[src/rtl/spi_master_arbiter.sv]
// spi_master_arbiter: round-robin arbiter between two requesters that runs
// complete 16-bit SPI frames (WR, EXT[2:0], 0, REG[2:0], DATA[7:0], MSB first)
// and returns read data or a completion to the winning requester.
//
// state | meaning
// IDLE  | waiting for a request; req_ready shows the arbitration winner
// SETUP | cs high, first bit on mosi, sck low for CLK_DIV cycles
// SHIFT | 16 bits, sck high then low for CLK_DIV cycles each
// HOLD  | sck low, cs still high for CLK_DIV cycles
// DONE  | one-cycle rsp_valid pulse to the owner, RR pointer update
// GAP   | cs-low turnaround for CLK_DIV cycles before the next accept
module spi_master_arbiter #(
    parameter int unsigned CLK_DIV = 2
) (
    input  logic        sclk,
    input  logic        rst,
    input  logic [1:0]  req_valid,
    output logic [1:0]  req_ready,
    input  logic [1:0]  req_wr,
    input  logic [5:0]  req_ext_addr,
    input  logic [5:0]  req_reg_addr,
    input  logic [15:0] req_wdata,
    output logic [1:0]  rsp_valid,
    output logic [7:0]  rsp_rdata,
    output logic        rsp_err,
    output logic        spi_sck,
    output logic        spi_cs,
    output logic [2:0]  spi_addr,
    output logic        spi_mosi,
    input  logic        spi_miso,
    input  logic        spi_miso_oe
);

    localparam logic [7:0] DIV_M1 = 8'(CLK_DIV - 1);

    typedef enum logic [2:0] {IDLE, SETUP, SHIFT, HOLD, DONE, GAP} state_t;

    state_t      state_q, state_d;
    logic [7:0]  cnt_q, cnt_d;
    logic [3:0]  bit_q, bit_d;
    logic        hi_q, hi_d;
    logic [15:0] frame_q, frame_d;
    logic        wr_q, wr_d;
    logic [2:0]  ext_q, ext_d;
    logic        owner_q, owner_d;
    logic        last_q, last_d;
    logic [7:0]  rx_q, rx_d;
    logic        err_q, err_d;
    logic [1:0]  rsp_valid_q, rsp_valid_d;
    logic [7:0]  rsp_rdata_q, rsp_rdata_d;
    logic        rsp_err_q, rsp_err_d;
    logic        sck_q, sck_d;
    logic        cs_q, cs_d;
    logic [2:0]  addr_q, addr_d;
    logic        mosi_q, mosi_d;

    logic        gnt;
    logic        accept;
    logic        wr_sel;
    logic [2:0]  ext_sel;
    logic [2:0]  reg_sel;
    logic [7:0]  wdata_sel;

    // Round-robin winner: with both valid, the requester not granted last wins.
    always_comb begin
        gnt = 1'b0;
        if (req_valid == 2'b11) begin
            gnt = ~last_q;
        end else if (req_valid[1]) begin
            gnt = 1'b1;
        end
    end

    assign accept    = (state_q == IDLE) && (req_valid != 2'b00) && !rst;
    assign req_ready = accept ? (gnt ? 2'b10 : 2'b01) : 2'b00;

    assign wr_sel    = gnt ? req_wr[1]          : req_wr[0];
    assign ext_sel   = gnt ? req_ext_addr[5:3]  : req_ext_addr[2:0];
    assign reg_sel   = gnt ? req_reg_addr[5:3]  : req_reg_addr[2:0];
    assign wdata_sel = gnt ? req_wdata[15:8]    : req_wdata[7:0];

    // Next-state, frame shifting, miso capture and registered-output values.
    always_comb begin
        state_d     = state_q;
        cnt_d       = cnt_q;
        bit_d       = bit_q;
        hi_d        = hi_q;
        frame_d     = frame_q;
        wr_d        = wr_q;
        ext_d       = ext_q;
        owner_d     = owner_q;
        last_d      = last_q;
        rx_d        = rx_q;
        err_d       = err_q;
        rsp_valid_d = 2'b00;
        rsp_rdata_d = rsp_rdata_q;
        rsp_err_d   = rsp_err_q;

        case (state_q)
            IDLE: begin
                if (accept) begin
                    state_d = SETUP;
                    cnt_d   = DIV_M1;
                    owner_d = gnt;
                    wr_d    = wr_sel;
                    ext_d   = ext_sel;
                    frame_d = {wr_sel, ext_sel, 1'b0, reg_sel, wr_sel ? wdata_sel : 8'h00};
                    rx_d    = 8'h00;
                    err_d   = 1'b0;
                end
            end
            SETUP: begin
                if (cnt_q != 8'd0) begin
                    cnt_d = cnt_q - 8'd1;
                end else begin
                    state_d = SHIFT;
                    cnt_d   = DIV_M1;
                    hi_d    = 1'b1;
                    bit_d   = 4'd15;
                end
            end
            SHIFT: begin
                if (cnt_q != 8'd0) begin
                    cnt_d = cnt_q - 8'd1;
                end else begin
                    cnt_d = DIV_M1;
                    if (hi_q) begin
                        // sck falling edge: present the next bit on mosi
                        hi_d = 1'b0;
                        if (bit_q != 4'd0) begin
                            frame_d = {frame_q[14:0], 1'b0};
                        end
                    end else if (bit_q == 4'd0) begin
                        state_d = HOLD;
                    end else begin
                        // sck rising edge: bits 7..0 of a read carry slave data
                        hi_d  = 1'b1;
                        bit_d = bit_q - 4'd1;
                        if (!wr_q && (bit_q <= 4'd8)) begin
                            rx_d  = {rx_q[6:0], spi_miso & spi_miso_oe};
                            err_d = err_q | ~spi_miso_oe;
                        end
                    end
                end
            end
            HOLD: begin
                if (cnt_q != 8'd0) begin
                    cnt_d = cnt_q - 8'd1;
                end else begin
                    state_d     = DONE;
                    rsp_valid_d = owner_q ? 2'b10 : 2'b01;
                    rsp_rdata_d = wr_q ? 8'h00 : rx_q;
                    rsp_err_d   = !wr_q && err_q;
                    last_d      = owner_q;
                end
            end
            DONE: begin
                state_d = GAP;
                cnt_d   = DIV_M1;
            end
            GAP: begin
                if (cnt_q != 8'd0) begin
                    cnt_d = cnt_q - 8'd1;
                end else begin
                    state_d = IDLE;
                end
            end
            default: begin
                state_d = IDLE;
            end
        endcase

        sck_d  = (state_d == SHIFT) && hi_d;
        cs_d   = (state_d == SETUP) || (state_d == SHIFT) || (state_d == HOLD);
        addr_d = cs_d ? ext_d : 3'd0;
        mosi_d = cs_d ? frame_d[15] : 1'b0;
    end

    // State and output registers; reset aborts any frame in flight.
    always_ff @(posedge sclk) begin
        if (rst) begin
            state_q     <= IDLE;
            cnt_q       <= 8'd0;
            bit_q       <= 4'd0;
            hi_q        <= 1'b0;
            frame_q     <= 16'h0000;
            wr_q        <= 1'b0;
            ext_q       <= 3'd0;
            owner_q     <= 1'b0;
            last_q      <= 1'b1;
            rx_q        <= 8'h00;
            err_q       <= 1'b0;
            rsp_valid_q <= 2'b00;
            rsp_rdata_q <= 8'h00;
            rsp_err_q   <= 1'b0;
            sck_q       <= 1'b0;
            cs_q        <= 1'b0;
            addr_q      <= 3'd0;
            mosi_q      <= 1'b0;
        end else begin
            state_q     <= state_d;
            cnt_q       <= cnt_d;
            bit_q       <= bit_d;
            hi_q        <= hi_d;
            frame_q     <= frame_d;
            wr_q        <= wr_d;
            ext_q       <= ext_d;
            owner_q     <= owner_d;
            last_q      <= last_d;
            rx_q        <= rx_d;
            err_q       <= err_d;
            rsp_valid_q <= rsp_valid_d;
            rsp_rdata_q <= rsp_rdata_d;
            rsp_err_q   <= rsp_err_d;
            sck_q       <= sck_d;
            cs_q        <= cs_d;
            addr_q      <= addr_d;
            mosi_q      <= mosi_d;
        end
    end

    assign rsp_valid = rsp_valid_q;
    assign rsp_rdata = rsp_rdata_q;
    assign rsp_err   = rsp_err_q;
    assign spi_sck   = sck_q;
    assign spi_cs    = cs_q;
    assign spi_addr  = addr_q;
    assign spi_mosi  = mosi_q;

endmodule

[config.mk]
export PLATFORM = ihp-sg13g2
export DESIGN_NAME = spi_master_arbiter
export DESIGN_NICKNAME = d
export VERILOG_FILES = /design/src/rtl/spi_master_arbiter.sv
export SDC_FILE = /design/constraint.sdc
export NUM_CORES = 1
export LEC_CHECK = 0
export BUFFER_PORTS_ARGS = -buffer_cell sg13g2_buf_2
export CAP_MARGIN = 5
export CORE_ASPECT_RATIO = 0.8
export CORE_UTILIZATION = 37
export CTS_BUF_LIST = sg13g2_buf_8
export DETAILED_ROUTE_END_ITERATION = 6
export GPL_ROUTABILITY_DRIVEN = 0
export SETUP_SLACK_MARGIN = 0.3
export SYNTH_ARGS = -nofsm -noshare
export SYNTH_HDL_FRONTEND = slang
export SYNTH_SLANG_ARGS = --single-unit
export TNS_END_PERCENT = 10
[constraint.sdc]
create_clock -name sclk -period 1.3 [get_ports sclk]
set_input_delay 0.26 -clock sclk [delete_from_list [all_inputs] [get_ports sclk]]
set_output_delay 0.26 -clock sclk [all_outputs]
set_load 0.02 [all_outputs]
-- After elaboration in Yosys (flattened, before gate mapping)
Cells that the tools add are included.
- logic and storage cells: 126
- flip-flop bits (word level): 64
- muxes and demuxes: 52
- bitwise gates (word level): 7
- equal/unequal tests: 18
- reduce and logical (&&, ||, !) cells: 27
- $lt $le $gt $ge: 1
- $add $sub $neg: 2
- operators with widths (cell ; number):
    $mux W8 ; 11
    $mux W16 ; 4
    $mux W3 ; 11
    $pmux W16 S2 ; 1
    $pmux W8 S4 ; 1
    $pmux W3 S6 ; 1
    $mux W4 ; 4
    $ne A2 B2 Y1 const B ; 8
    $pmux W8 S2 ; 1
    $eq A3 B2 Y1 const B ; 4
    $mux W1 ; 12
    $reduce_and A5 Y1 ; 2
    $pmux W4 S2 ; 1
    $reduce_bool A4 Y1 ; 2
    $reduce_bool A8 Y1 ; 1
    $sub A8 B1 Y8 const B ; 1
    $eq A3 B1 Y1 const B ; 2
    $eq A3 B3 Y1 const B ; 2
    $mux W2 ; 3
    $reduce_and A6 Y1 ; 1
    $reduce_bool A2 Y1 ; 3
    $reduce_or A2 Y1 ; 3
    $logic_and A1 B1 Y1 ; 5
    $not A1 Y1 ; 5
    14 further kinds ; 18

-- Depth between registers and ports, before layout
Gate-level depths: netlist of the first run.
- depth in word-level cells: 10
- gate-level depth with buffers: 8

-- Worst setup path after synthesis of the first run
OpenSTA, ideal clock, no wires.
- path kind: input-to-output
- from: in rst
- to: out req_ready[1]
- arrival: 1.010 ns
- path buffers: 3
- stages: 5
- setup slack: 0.030 ns
- path through: buf_1 > or4_1 > buf_1 > buf_1 > nor2_1
- word-level cells in the longest chain between the ends: 3
- ends and longest elaborated chain (item ; RTL line ; RTL):
    from (decl) ; 16 ; input logic rst,
    $logic_not A1 Y1 ; 74 ; assign accept = (state_q == IDLE) && (req_valid != 2'b00) && !rst;
    $logic_and A1 B1 Y1 ; 74 ;
    $mux W2 ; 75 ; assign req_ready = accept ? (gnt ? 2'b10 : 2'b01) : 2'b00;
    to (decl) ; 18 ; output logic [1:0] req_ready,
No other way between the ends.

-- Final worst setup path of the first run
- from: reg state_q[0]
- to: out req_ready[0]
- word-level cells in the longest chain between the ends: 4
- ends and longest elaborated chain (item ; RTL line ; RTL):
    from (decl) ; 38 ; state_t state_q, state_d;
    from (signal assigned) ; 201 ; state_q <= state_d;
    $logic_not A3 Y1 ; 74 ;
    $logic_and A1 B1 Y1 (2 in a row) ; 74 ;
    $mux W2 ; 75 ;
No other way between the ends.

==> key figures, run 1 <==
Status
  – Status: finished, violations left
  – Failing checks: max-fanout violations

Detailed routing
  – Via Count: 3,332
  – Drt pass-1 iters: 4
  – DR WL/cell: 23.2 µm
  – DRC viols: 0
  – Post-route ant nets: 0
  – DRT Wirelength: 13,800 µm
  – Vias per Instance: 5.58
  – Drt initial violations: 189

CTS
  – Sink Count: 64
  – Clock Pin Slew Worst Setup and Hold Paths: 0.03 ns
  – Total CTS buffers: 17
  – Bufs on Longest Clock Path: 2
  – CTS tree: done
  – H-Tree Depth: 4
  – Worst-skew pair later-pin latency: 0.23 ns
  – Root Buffer: buf_8

Timing
  – Fmax: 0.774 GHz
  – Post-route clock period utilization: 0.993
  – Post-route setup TNS: 0 ns
  – Final count of negative-setup-slack endpoints: 0
  – Worst-Margin Slew: 0.229 ns
  – Hold Vio Cnt, Final: 0
  – Final min period: 1.29 ns
  – RSZ-0062 raised after global routing: yes
  – Slew Viols, Final: 0
  – Max-fanout violation count: 1
  – Worst rel slew slack: 0.909
  – Clock skew: 0.0149 ns

Placement
  – IO Port Bufs: 54
  – DP HPWL: 10,300 µm
  – Placed cell area: 7570 µm²

Yosys
  – Gate Count Post-Synth: 391
  – Synthesized cell area: 6260 µm²
  – Count of different cell masters after synthesis: 32
  – Synth Area per Inst: 16.0 µm²
  – Ys Warns: 1
  – Post-synthesis sequential area ratio: 0.501
  – Post-synthesis register bit count: 64

GRT
  – Total GRT Usage: 0.0691
  – Antenna violations before repair: 0
  – Vias in the first global route: 3,457
  – First-pass GRT wire length: 22,100 µm
  – GRT overflow: 0
  – Largest net degree at the start of global routing: 17

Cells and area
  – Finished Cell Area: 8660 µm²
  – Layout area overhead: 38.3%
  – Number of fill cells in the layout: 951
  – # nets final: 621
  – Sequential cell area: 3150 µm²
  – Diodes inserted: 0
  – Multi-input gate area: 3060 µm²
  – Share of post-route cells with drive strength above 1: 0.300

Setup path
  – Critical Path AT: 1.03 ns
  – Crit Path Max Fanout: 3
  – CP Launch Type: register
  – Critical path class: register to primary output
  – Crit path capture type: primary output
  – Worst endpoint required time: 1.04 ns

Power
  – Combinational Power Share: 0.339
  – Clk pwr share: 0.221
  – Pint: 0.00520 W
  – LEAKAGE: 535 nW
  – Worst vdd ir: 5780 µV
  – Flop pwr share: 0.440
  – Net Switching: 0.00204 W
  – Power Dens Cells: 835 nW/µm²
  – Net Sw Frac: 0.282

Floorplanning
  – Die area: 27,300 µm²
  – Tap cell count: 0
  – # IOs: 55
  – Core area: 16,400 µm²
  – Row cnt: 30
  – Die width: 180 µm
  – Starting density of the core: 0.381
  – DIE HEIGHT: 151 µm

Job
  – Max-cap violations: 0

Worst hold path
  – Hold Path Class: primary input to register
-- layout by cell type, fill, tap and decap left out, types with 9 or more instances in the layout --
master,Yosys,routed
nor2_1,21,14
nor3_2,2,10
nand4_1,9,9
a21oi_1,36,25
nand3_1,43,43
inv_1,13,27
buf_8,0,33
nand2_1,38,28
a21oi_2,2,13
buf_2,5,76
buf_1,17,42
or2_1,10,10
tiehi,1,64
nand2_2,1,11
and2_1,21,19
o21ai_1,19,19
dfrbpq_1,64,58
a21o_1,18,18
-- timing repair --
| item | CTS | global route |
|---|---|---|
| setup endpoints to repair | 66 | 66 |
| pin swaps | 88 | 36 |
| cloned | 0 | 0 |
| gates resized for setup | 75 | 14 |
| hold buffers | 0 | 0 |
| setup buffers | 11 | 7 |
-- final cells by class --
class                   instances  area share
multi-input cells             286       0.353
clock inverters                14     0.00880
repair buffers                139       0.167
inverters                      13     0.00817
tie cells                      64      0.0536
clock buffers                  17      0.0463
flip-flops and latches         64       0.363
-- critical path, stage by stage, from the launching register on --
cell,delay (ns)
dfrbpq_2,0.18
or2_1,0.13
or4_1,0.25
buf_8,0.11
nor2_2,0.06
buf_8,0.08
-- power by group through the flow --
stage / sequential, W / combinational [W] / clock [W]
after floorplan: 0.00323 / 0.00127 / 0
after global placement: 0.00321 / 0.00182 / 0
after detailed placement: 0.00321 / 0.00186 / 0
after CTS: 0.00319 / 0.00226 / 0.00163
after global routing: 0.00321 / 0.00268 / 0.00173
final: 0.00319 / 0.00245 / 0.00160
-- synthesized netlist by cell type (all sizes together) --
cell    count  share of area
nor2       21          0.024
mux2        5          0.014
nand3b      3         0.0061
or3         3         0.0061
nand3      43          0.062
nand2      39          0.046
nand2b      5         0.0072
nor2b       3         0.0043
buf        27          0.039
and3        7          0.014
and4        6          0.014
a22oi       5         0.0087
a21oi      38          0.057
or4         2         0.0046
or2        11          0.016
a221oi      3         0.0070
nand4       9          0.016
tiehi       1         0.0012
nor3       16          0.025
a21o       18          0.037
o21ai      19          0.028
dfrbpq     64           0.50
and2       21          0.030
inv        13          0.011
nor4        9          0.021
-- metal layers --
layer   up-vias  track usage  wire (µm)
Metal1     1768            -          -
Metal2     1487        0.171       7300
Metal3       73        0.112       6170
Metal4        4            0        329
Metal5        -            0         39
-- flip-flops by register name (all words and copies together), names as in the netlist, 3 cells and up --
name / count
frame_q: 16
cnt_q: 8
rsp_rdata: 8
rx_q: 8
bit_q: 4
ext_q: 3
spi_addr: 3
state_q: 3
-- cell families (layout without fill, tap and decap cells) --
group	after synthesis	count (layout)	share of synthesized area
flops	64	64	0.501
mux	5	5	0.0145
simple gates	198	198	0.298
buf+inv	40	183	0.0498
compound gates	83	83	0.136
other cells	1	64	0.00116
-- path summary, 6_finish.rpt --
| path | from | endpoint | cells past startpoint | slack (ns) |
|---|---|---|---|---|
| setup / recovery | state_q[0] | req_ready[0] | 5 | 0.008 |
| setup reg to reg | cnt_q[5] | frame_q[15] | 6 | 0.05 |
| hold / removal | rst | spi_cs | 2 | 0.25 |
| hold reg to reg | frame_q[10] | frame_q[10] | 2 | 0.30 |
-- through the flow --
step / hold slack [ns] / worst slack [ns] / std cells / total power [W] / util
3_3_place_gp: 0.289 / 0.0123 / 548 / 0.00502 / 0.461
6_report: 0.251 / 0.00849 / 597 / 0.00724 / 0.527
4_1_cts: 0.239 / -0.00205 / 590 / 0.00707 / 0.520
2_1_floorplan: 0.264 / 0.130 / 454 / 0.00450 / -
5_1_grt: 0.251 / -0.0683 / 597 / 0.00762 / 0.527
3_5_place_dp: 0.296 / -0.0122 / 548 / 0.00507 / 0.461
Power figures use the tool's default switching activity.
==> run 2: changes to the inputs <==
--- a/config.mk
+++ b/config.mk
@@ -7,11 +7,14 @@
 export LEC_CHECK = 0
 export BUFFER_PORTS_ARGS = -buffer_cell sg13g2_buf_2
 export CAP_MARGIN = 5
-export CORE_ASPECT_RATIO = 0.8
+export CELL_PAD_IN_SITES_DETAIL_PLACEMENT = 0
+export CELL_PAD_IN_SITES_GLOBAL_PLACEMENT = 1
+export CORE_ASPECT_RATIO = 1.2
 export CORE_UTILIZATION = 37
 export CTS_BUF_LIST = sg13g2_buf_8
 export DETAILED_ROUTE_END_ITERATION = 6
 export GPL_ROUTABILITY_DRIVEN = 0
+export PLACE_DENSITY_LB_ADDON = 0.1
 export SETUP_SLACK_MARGIN = 0.3
 export SYNTH_ARGS = -nofsm -noshare
 export SYNTH_HDL_FRONTEND = slang
==> run 2 against run 1 <==
  * The run ends with max-fanout violations, negative setup slack unresolved
  * Core utilization increased by 1.1 points
  * Wire length down 0.64%
  * Final cell count is 3.5% higher
  * Critical path type unchanged
  * Critical endpoint unchanged
==> key figures, run 2 (synthesis gave the netlist of run 1 again) <==
Status
  – Status: finished, violations left
  – Failing checks: max-fanout violations, negative setup slack

CTS
  – Worst-skew pair later-pin latency: 0.23 ns
  – Post-CTS Hold Fix Bufs: 0
  – Root Buffer: buf_8
  – Total CTS buffers: 17
  – H-Tree Depth: 4
  – Clock Pin Slew Worst Setup and Hold Paths: 0.03 ns
  – CTS tree: done
  – Sink Count: 64
  – Bufs on Longest Clock Path: 2

Detailed routing
  – DRC viols: 0
  – Via Count: 3,383
  – Wire length on Metal4: 216 µm
  – Metal2 WL: 7770 µm
  – Drt initial violations: 208
  – DRT Wirelength: 13,800 µm
  – Drt pass-1 iters: 4
  – Post-route ant nets: 0
  – Vias per Instance: 5.47
  – DR WL Metal3: 5760 µm
  – DR WL/cell: 22.3 µm

Setup path
  – Critical Path AT: 1.07 ns
  – CP peak stage delay: 0.19 ns
  – Crit Path Max Fanout: 4
  – Crit path top cell by count: buf_8
  – Reg2Reg Launch Point: cnt_q[5]
  – Worst endpoint required time: 1.04 ns
  – Crit path capture type: primary output
  – CP max stage cell: dfrbpq_2
  – Crit path cell chain: or2_1 -> or4_1 -> buf_2 -> buf_8 -> nor2_2 -> buf_8
  – Crit path buffers/inverters: 3
  – R2r setup slk: 0.03 ns
  – CP Launch Type: register
  – R2r endpoint: rx_q[0]
  – Critical path class: register to primary output
  – Largest delay share family, worst path: simple AND/OR/NAND/NOR gates
  – R2R depth: 7

GRT
  – Total GRT Usage: 0.0719
  – Vias in the first global route: 3,506
  – Largest net degree at the start of global routing: 17
  – First-pass GRT wire length: 22,200 µm
  – Antenna violations before repair: 0
  – GRT overflow: 0

Power
  – LEAKAGE: 526 nW
  – Total power: 0.00721 W
  – Power Dens Cells: 811 nW/µm²
  – Worst vdd ir: 10,100 µV

Placement
  – IO Port Bufs: 54
  – DP HPWL: 10,400 µm
  – Dpl ws: -0.0185 ns

Timing
  – Final count of negative-setup-slack endpoints: 1
  – Worst rel slew slack: 0.905
  – Clock skew: 0.00472 ns
  – Worst-Margin Slew: 0.238 ns
  – Slew Viols, Final: 0
  – Final worst slack: -0.0252 ns
  – WHS: 0.263 ns
  – Post-route clock period utilization: 1.02
  – RSZ-0062 raised after global routing: yes
  – Hold Vio Cnt, Final: 0
  – Final min period: 1.33 ns
  – Max-fanout violation count: 1
  – Fmax: 0.755 GHz

Floorplanning
  – # IOs: 55
  – Die area: 27,300 µm²
  – Row cnt: 37
  – Starting density of the core: 0.379
  – DIE HEIGHT: 178 µm
  – Tap cell count: 0
  – Die width: 154 µm
  – Core area: 16,500 µm²

Cells and area
  – Largest Register: frame_q
  – Max reg flops: 16
  – Diodes inserted: 0
  – Share of post-route cells with drive strength above 1: 0.311
  – Most common cell after layout, fill and taps aside: buf_2
  – # nets final: 644
  – Layout area overhead: 41.9%
  – Post-layout util: 0.538
  – Commonest non-fill, non-tap cells in the layout: 84 x buf_2, 64 x tiehi, 59 x buf_1, 57 x dfrbpq_1, 43 x nand3_1

Worst hold path
  – Endpoint, Worst Hold: err_q
  – Hold Path Class: primary input to register
  – Hold Startpoint: spi_miso_oe
  – Hold path depth: 3

Job
  – Max-cap violations: 0
run 2: cell types whose count changed in the layout (fill, tap and decap cells not counted), moves of 4 or more:
cell / previous run / this run
a21oi_2: 13 / 17
nand2_2: 11 / 15
buf_2: 76 / 84
nand2_1: 28 / 24
buf_1: 42 / 59
a21oi_1: 25 / 21
run 2: metrics by stage:
| stage | std cells | setup TNS (ns) | cell area (µm²) |
|---|---|---|---|
| finish | 618 | -0.0252 | 8890 |
| global route | 618 | -0.351 | 8890 |
| CTS | 609 | -0.0121 | 8710 |
| detailed placement | 566 | -0.0797 | 7710 |
| global placement | 566 | 0 | 7710 |
| floorplan | 454 | 0 | 6860 |
run 2: report_power, final:
part	internal [W]	switching (W)	total, W
Combinational	0.00114	0.00130	0.00245
Sequential	0.00308	0.000102	0.00318
Clock	0.000977	0.000602	0.00158
Total	0.00520	0.00201	0.00721
run 2: how the worst max path moves through the flow:
stage	cells past startpoint	end	start	slack, ns
after floorplan	8	err_q	cnt_q[0]	0.13
after global placement	7	rsp_rdata[6]	cnt_q[0]	0.002
after detailed placement	7	rsp_rdata[4]	cnt_q[0]	-0.02
after CTS	5	req_ready[0]	state_q[1]	-0.01
after global routing	6	req_ready[0]	state_q[1]	-0.08
final	6	req_ready[0]	state_q[1]	-0.03
run 2: per-layer routing:
layer / up-vias / global-route usage / share of wire
Metal5: - / 0 / 0
Metal1: 1813 / - / -
Metal3: 42 / 0.107 / 0.42
Metal4: 0 / 0 / 0.016
Metal2: 1528 / 0.190 / 0.57
run 2: final cells by class:
class | count | area, µm²
fill | 961 | 7630
sequential | 64 | 3150
multi-input combinational | 286 | 3080
timing repair buffer | 162 | 1650
tie | 64 | 464
clock buffer | 17 | 401
inverter | 13 | 70.8
clock inverter | 12 | 65.3
run 2: worst reg2reg max path, delay by kind of cell, from the launching register on:
kind	cells	stage delay, ns
flops	1	0.18
buf+inv	2	0.20
compound gates	1	0.06
simple gates	4	0.71
run 2: what timing repair did:
item	in CTS	in global routing
resized for setup	75	24
pin swaps	91	47
setup endpoints to repair	66	66
hold endpoints to repair	0	0
setup buffers	14	9
==> run 3: changes to the inputs <==
--- a/config.mk
+++ b/config.mk
@@ -5,7 +5,6 @@
 export SDC_FILE = /design/constraint.sdc
 export NUM_CORES = 1
 export LEC_CHECK = 0
-export BUFFER_PORTS_ARGS = -buffer_cell sg13g2_buf_2
 export CAP_MARGIN = 5
 export CELL_PAD_IN_SITES_DETAIL_PLACEMENT = 0
 export CELL_PAD_IN_SITES_GLOBAL_PLACEMENT = 1
@@ -13,7 +12,9 @@
 export CORE_UTILIZATION = 37
 export CTS_BUF_LIST = sg13g2_buf_8
 export DETAILED_ROUTE_END_ITERATION = 6
+export DONT_BUFFER_PORTS = 1
 export GPL_ROUTABILITY_DRIVEN = 0
+export GPL_TIMING_DRIVEN = 1
 export PLACE_DENSITY_LB_ADDON = 0.1
 export SETUP_SLACK_MARGIN = 0.3
 export SYNTH_ARGS = -nofsm -noshare
==> run 3 against run 2 <==
  * The flow still finishes with violations (max-fanout violations, negative setup slack)
  * Global-route usage shrank 0.21 points
  * Fmax fell by 0.10%
  * Flip-flop and latch count did not move
  * Hold slack got worse by 0.17 ns
  * Via count down 8.1%
  * Clock skew about the same
  * Total power decreased by 3.4%
  * Critical path type unchanged
  * Largest cell class unchanged
  * Largest power group unchanged
==> key figures, run 3 (synthesis gave the netlist of run 1 again) <==
Setup path
  – Critical path class: register to primary output
  – CP Launch Type: register
  – CP peak stage delay: 0.23 ns
  – Crit path capture type: primary output
  – Crit path cell chain: or2_1 -> buf_2 -> or4_1 -> buf_8 -> nor2_2
  – Worst endpoint required time: 1.04 ns
  – Critical Path AT: 1.07 ns
  – Crit Path Max Fanout: 3
  – CP max stage cell: or4_1

Power
  – Net Switching: 0.00189 W
  – Clk pwr share: 0.229
  – Total power: 0.00696 W
  – Flop pwr share: 0.460
  – LEAKAGE: 566 nW
  – Power Dens Cells: 867 nW/µm²
  – Combinational Power Share: 0.311
  – Pint: 0.00507 W
  – Worst vdd ir: 10,800 µV
  – Net Sw Frac: 0.271

GRT
  – Largest net degree at the start of global routing: 44
  – GRT overflow: 0
  – Total GRT Usage: 0.0698
  – Antenna violations before repair: 0
  – Vias in the first global route: 3,228
  – First-pass GRT wire length: 21,200 µm

Timing
  – Clock skew: 0.00513 ns
  – RSZ-0062 raised after global routing: yes
  – Final min period: 1.33 ns
  – Final worst slack: -0.0266 ns
  – Final count of negative-setup-slack endpoints: 2
  – Hold Vio Cnt, Final: 0
  – Worst-Margin Slew: 0.221 ns
  – Post-route clock period utilization: 1.02
  – Worst rel slew slack: 0.912
  – Slew Viols, Final: 0
  – Max-fanout violation count: 1
  – Fmax: 0.754 GHz

Cells and area
  – Post-route insts no fill: 540
  – Max reg flops: 16
  – # nets final: 563
  – Number of fill cells in the layout: 1,003
  – Most common cell after layout, fill and taps aside: tiehi
  – Layout area overhead: 28.3%
  – Share of post-route cells with drive strength above 1: 0.200
  – Commonest non-fill, non-tap cells in the layout: 64 x tiehi, 60 x dfrbpq_1, 43 x nand3_1, 36 x nand2_1, 34 x buf_1
  – Multi-input gate area: 2970 µm²
  – Diodes inserted: 0
  – Sequential cell area: 3140 µm²
  – Largest Register: frame_q

Floorplanning
  – Die width: 154 µm
  – Tap cell count: 0
  – DIE HEIGHT: 178 µm
  – Row cnt: 37
  – Die area: 27,300 µm²
  – # IOs: 55
  – Starting density of the core: 0.379
  – Core area: 16,500 µm²

Placement
  – DP HPWL: 9840 µm
  – Inst Count DP: 493
  – IO Port Bufs: 0

CTS
  – Sink Count: 64
  – Worst-skew pair later-pin latency: 0.23 ns
  – CTS tree: done
  – Post-CTS Hold Fix Bufs: 0
  – Clock Pin Slew Worst Setup and Hold Paths: 0.03 ns
  – Total CTS buffers: 17
  – Root Buffer: buf_8
  – Bufs on Longest Clock Path: 2
  – H-Tree Depth: 4

Status
  – Status: finished, violations left
  – Failing checks: max-fanout violations, negative setup slack

Detailed routing
  – DR WL/cell: 24.4 µm
  – Drt pass-1 iters: 4
  – DRT Wirelength: 13,200 µm
  – Drt initial violations: 105
  – Post-route ant nets: 0
  – DRC viols: 0
  – Vias per Instance: 5.76
  – Via Count: 3,108

Worst hold path
  – Hold Path Class: primary input to register

Job
  – Max-cap violations: 0
-- run 3: timing repair --
action                     in CTS  in global routing
setup endpoints to repair      66                 66
gates resized for setup        36                 28
gates cloned                    0                  0
setup buffers                   7                  8
pin swaps                      57                 47
-- run 3: final timing paths --
kind               from            to  slack [ns]  cells after the start
min                 rst      cnt_q[7]        0.09                      1
min reg2reg  frame_q[1]    frame_q[1]        0.29                      2
max reg2reg    cnt_q[5]         err_q        0.06                      7
max          state_q[0]  req_ready[1]       -0.03                      5
-- run 3: worst max-delay path, delay by kind of cell (launching register included) --
kind	cells	cell delay [ns]
flip-flops	1	0.18
buffers and inverters	2	0.19
AND/OR/NAND/NOR	3	0.46
-- run 3: power groups by stage --
stage               sequential (W)  clock, W  combinational, W
floorplan                  0.00323         0           0.00127
global placement           0.00322         0           0.00179
detailed placement         0.00323         0           0.00180
CTS                        0.00321   0.00164           0.00200
global route               0.00323   0.00174           0.00240
finish                     0.00320   0.00159           0.00217
-- run 3: per-stage QoR --
step / utilization / area [µm²] / setup WS (ns) / TNS (ns) / hold WS, ns
2_1_floorplan: - / 6860 / 0.130 / 0 / 0.264
3_3_place_gp: 0.431 / 7120 / 0.0278 / 0 / 0.280
3_5_place_dp: 0.431 / 7120 / -0.000967 / -0.000967 / 0.284
4_1_cts: 0.475 / 7840 / -0.0480 / -0.0756 / 0.0915
5_1_grt: 0.487 / 8040 / -0.100 / -0.426 / 0.0865
6_report: 0.487 / 8040 / -0.0266 / -0.0309 / 0.0904
-- run 3: area by class of cell --
type                    count  area share
clock buffers              17      0.0499
tie cells                  64      0.0578
flip-flops and latches     64       0.391
repair buffers             81       0.113
inverters                  13     0.00881
clock inverters            15      0.0102
multi-input cells         286       0.370
-- run 3: per-layer routing --
layer   GRT usage  wire [µm]  up-vias  part of all wire
Metal5          0          0        -                 0
Metal4    0.00288        342        0             0.026
Metal3      0.106       5540       59              0.42
Metal2      0.180       7310     1394              0.55
Metal1          -          -     1655                 -
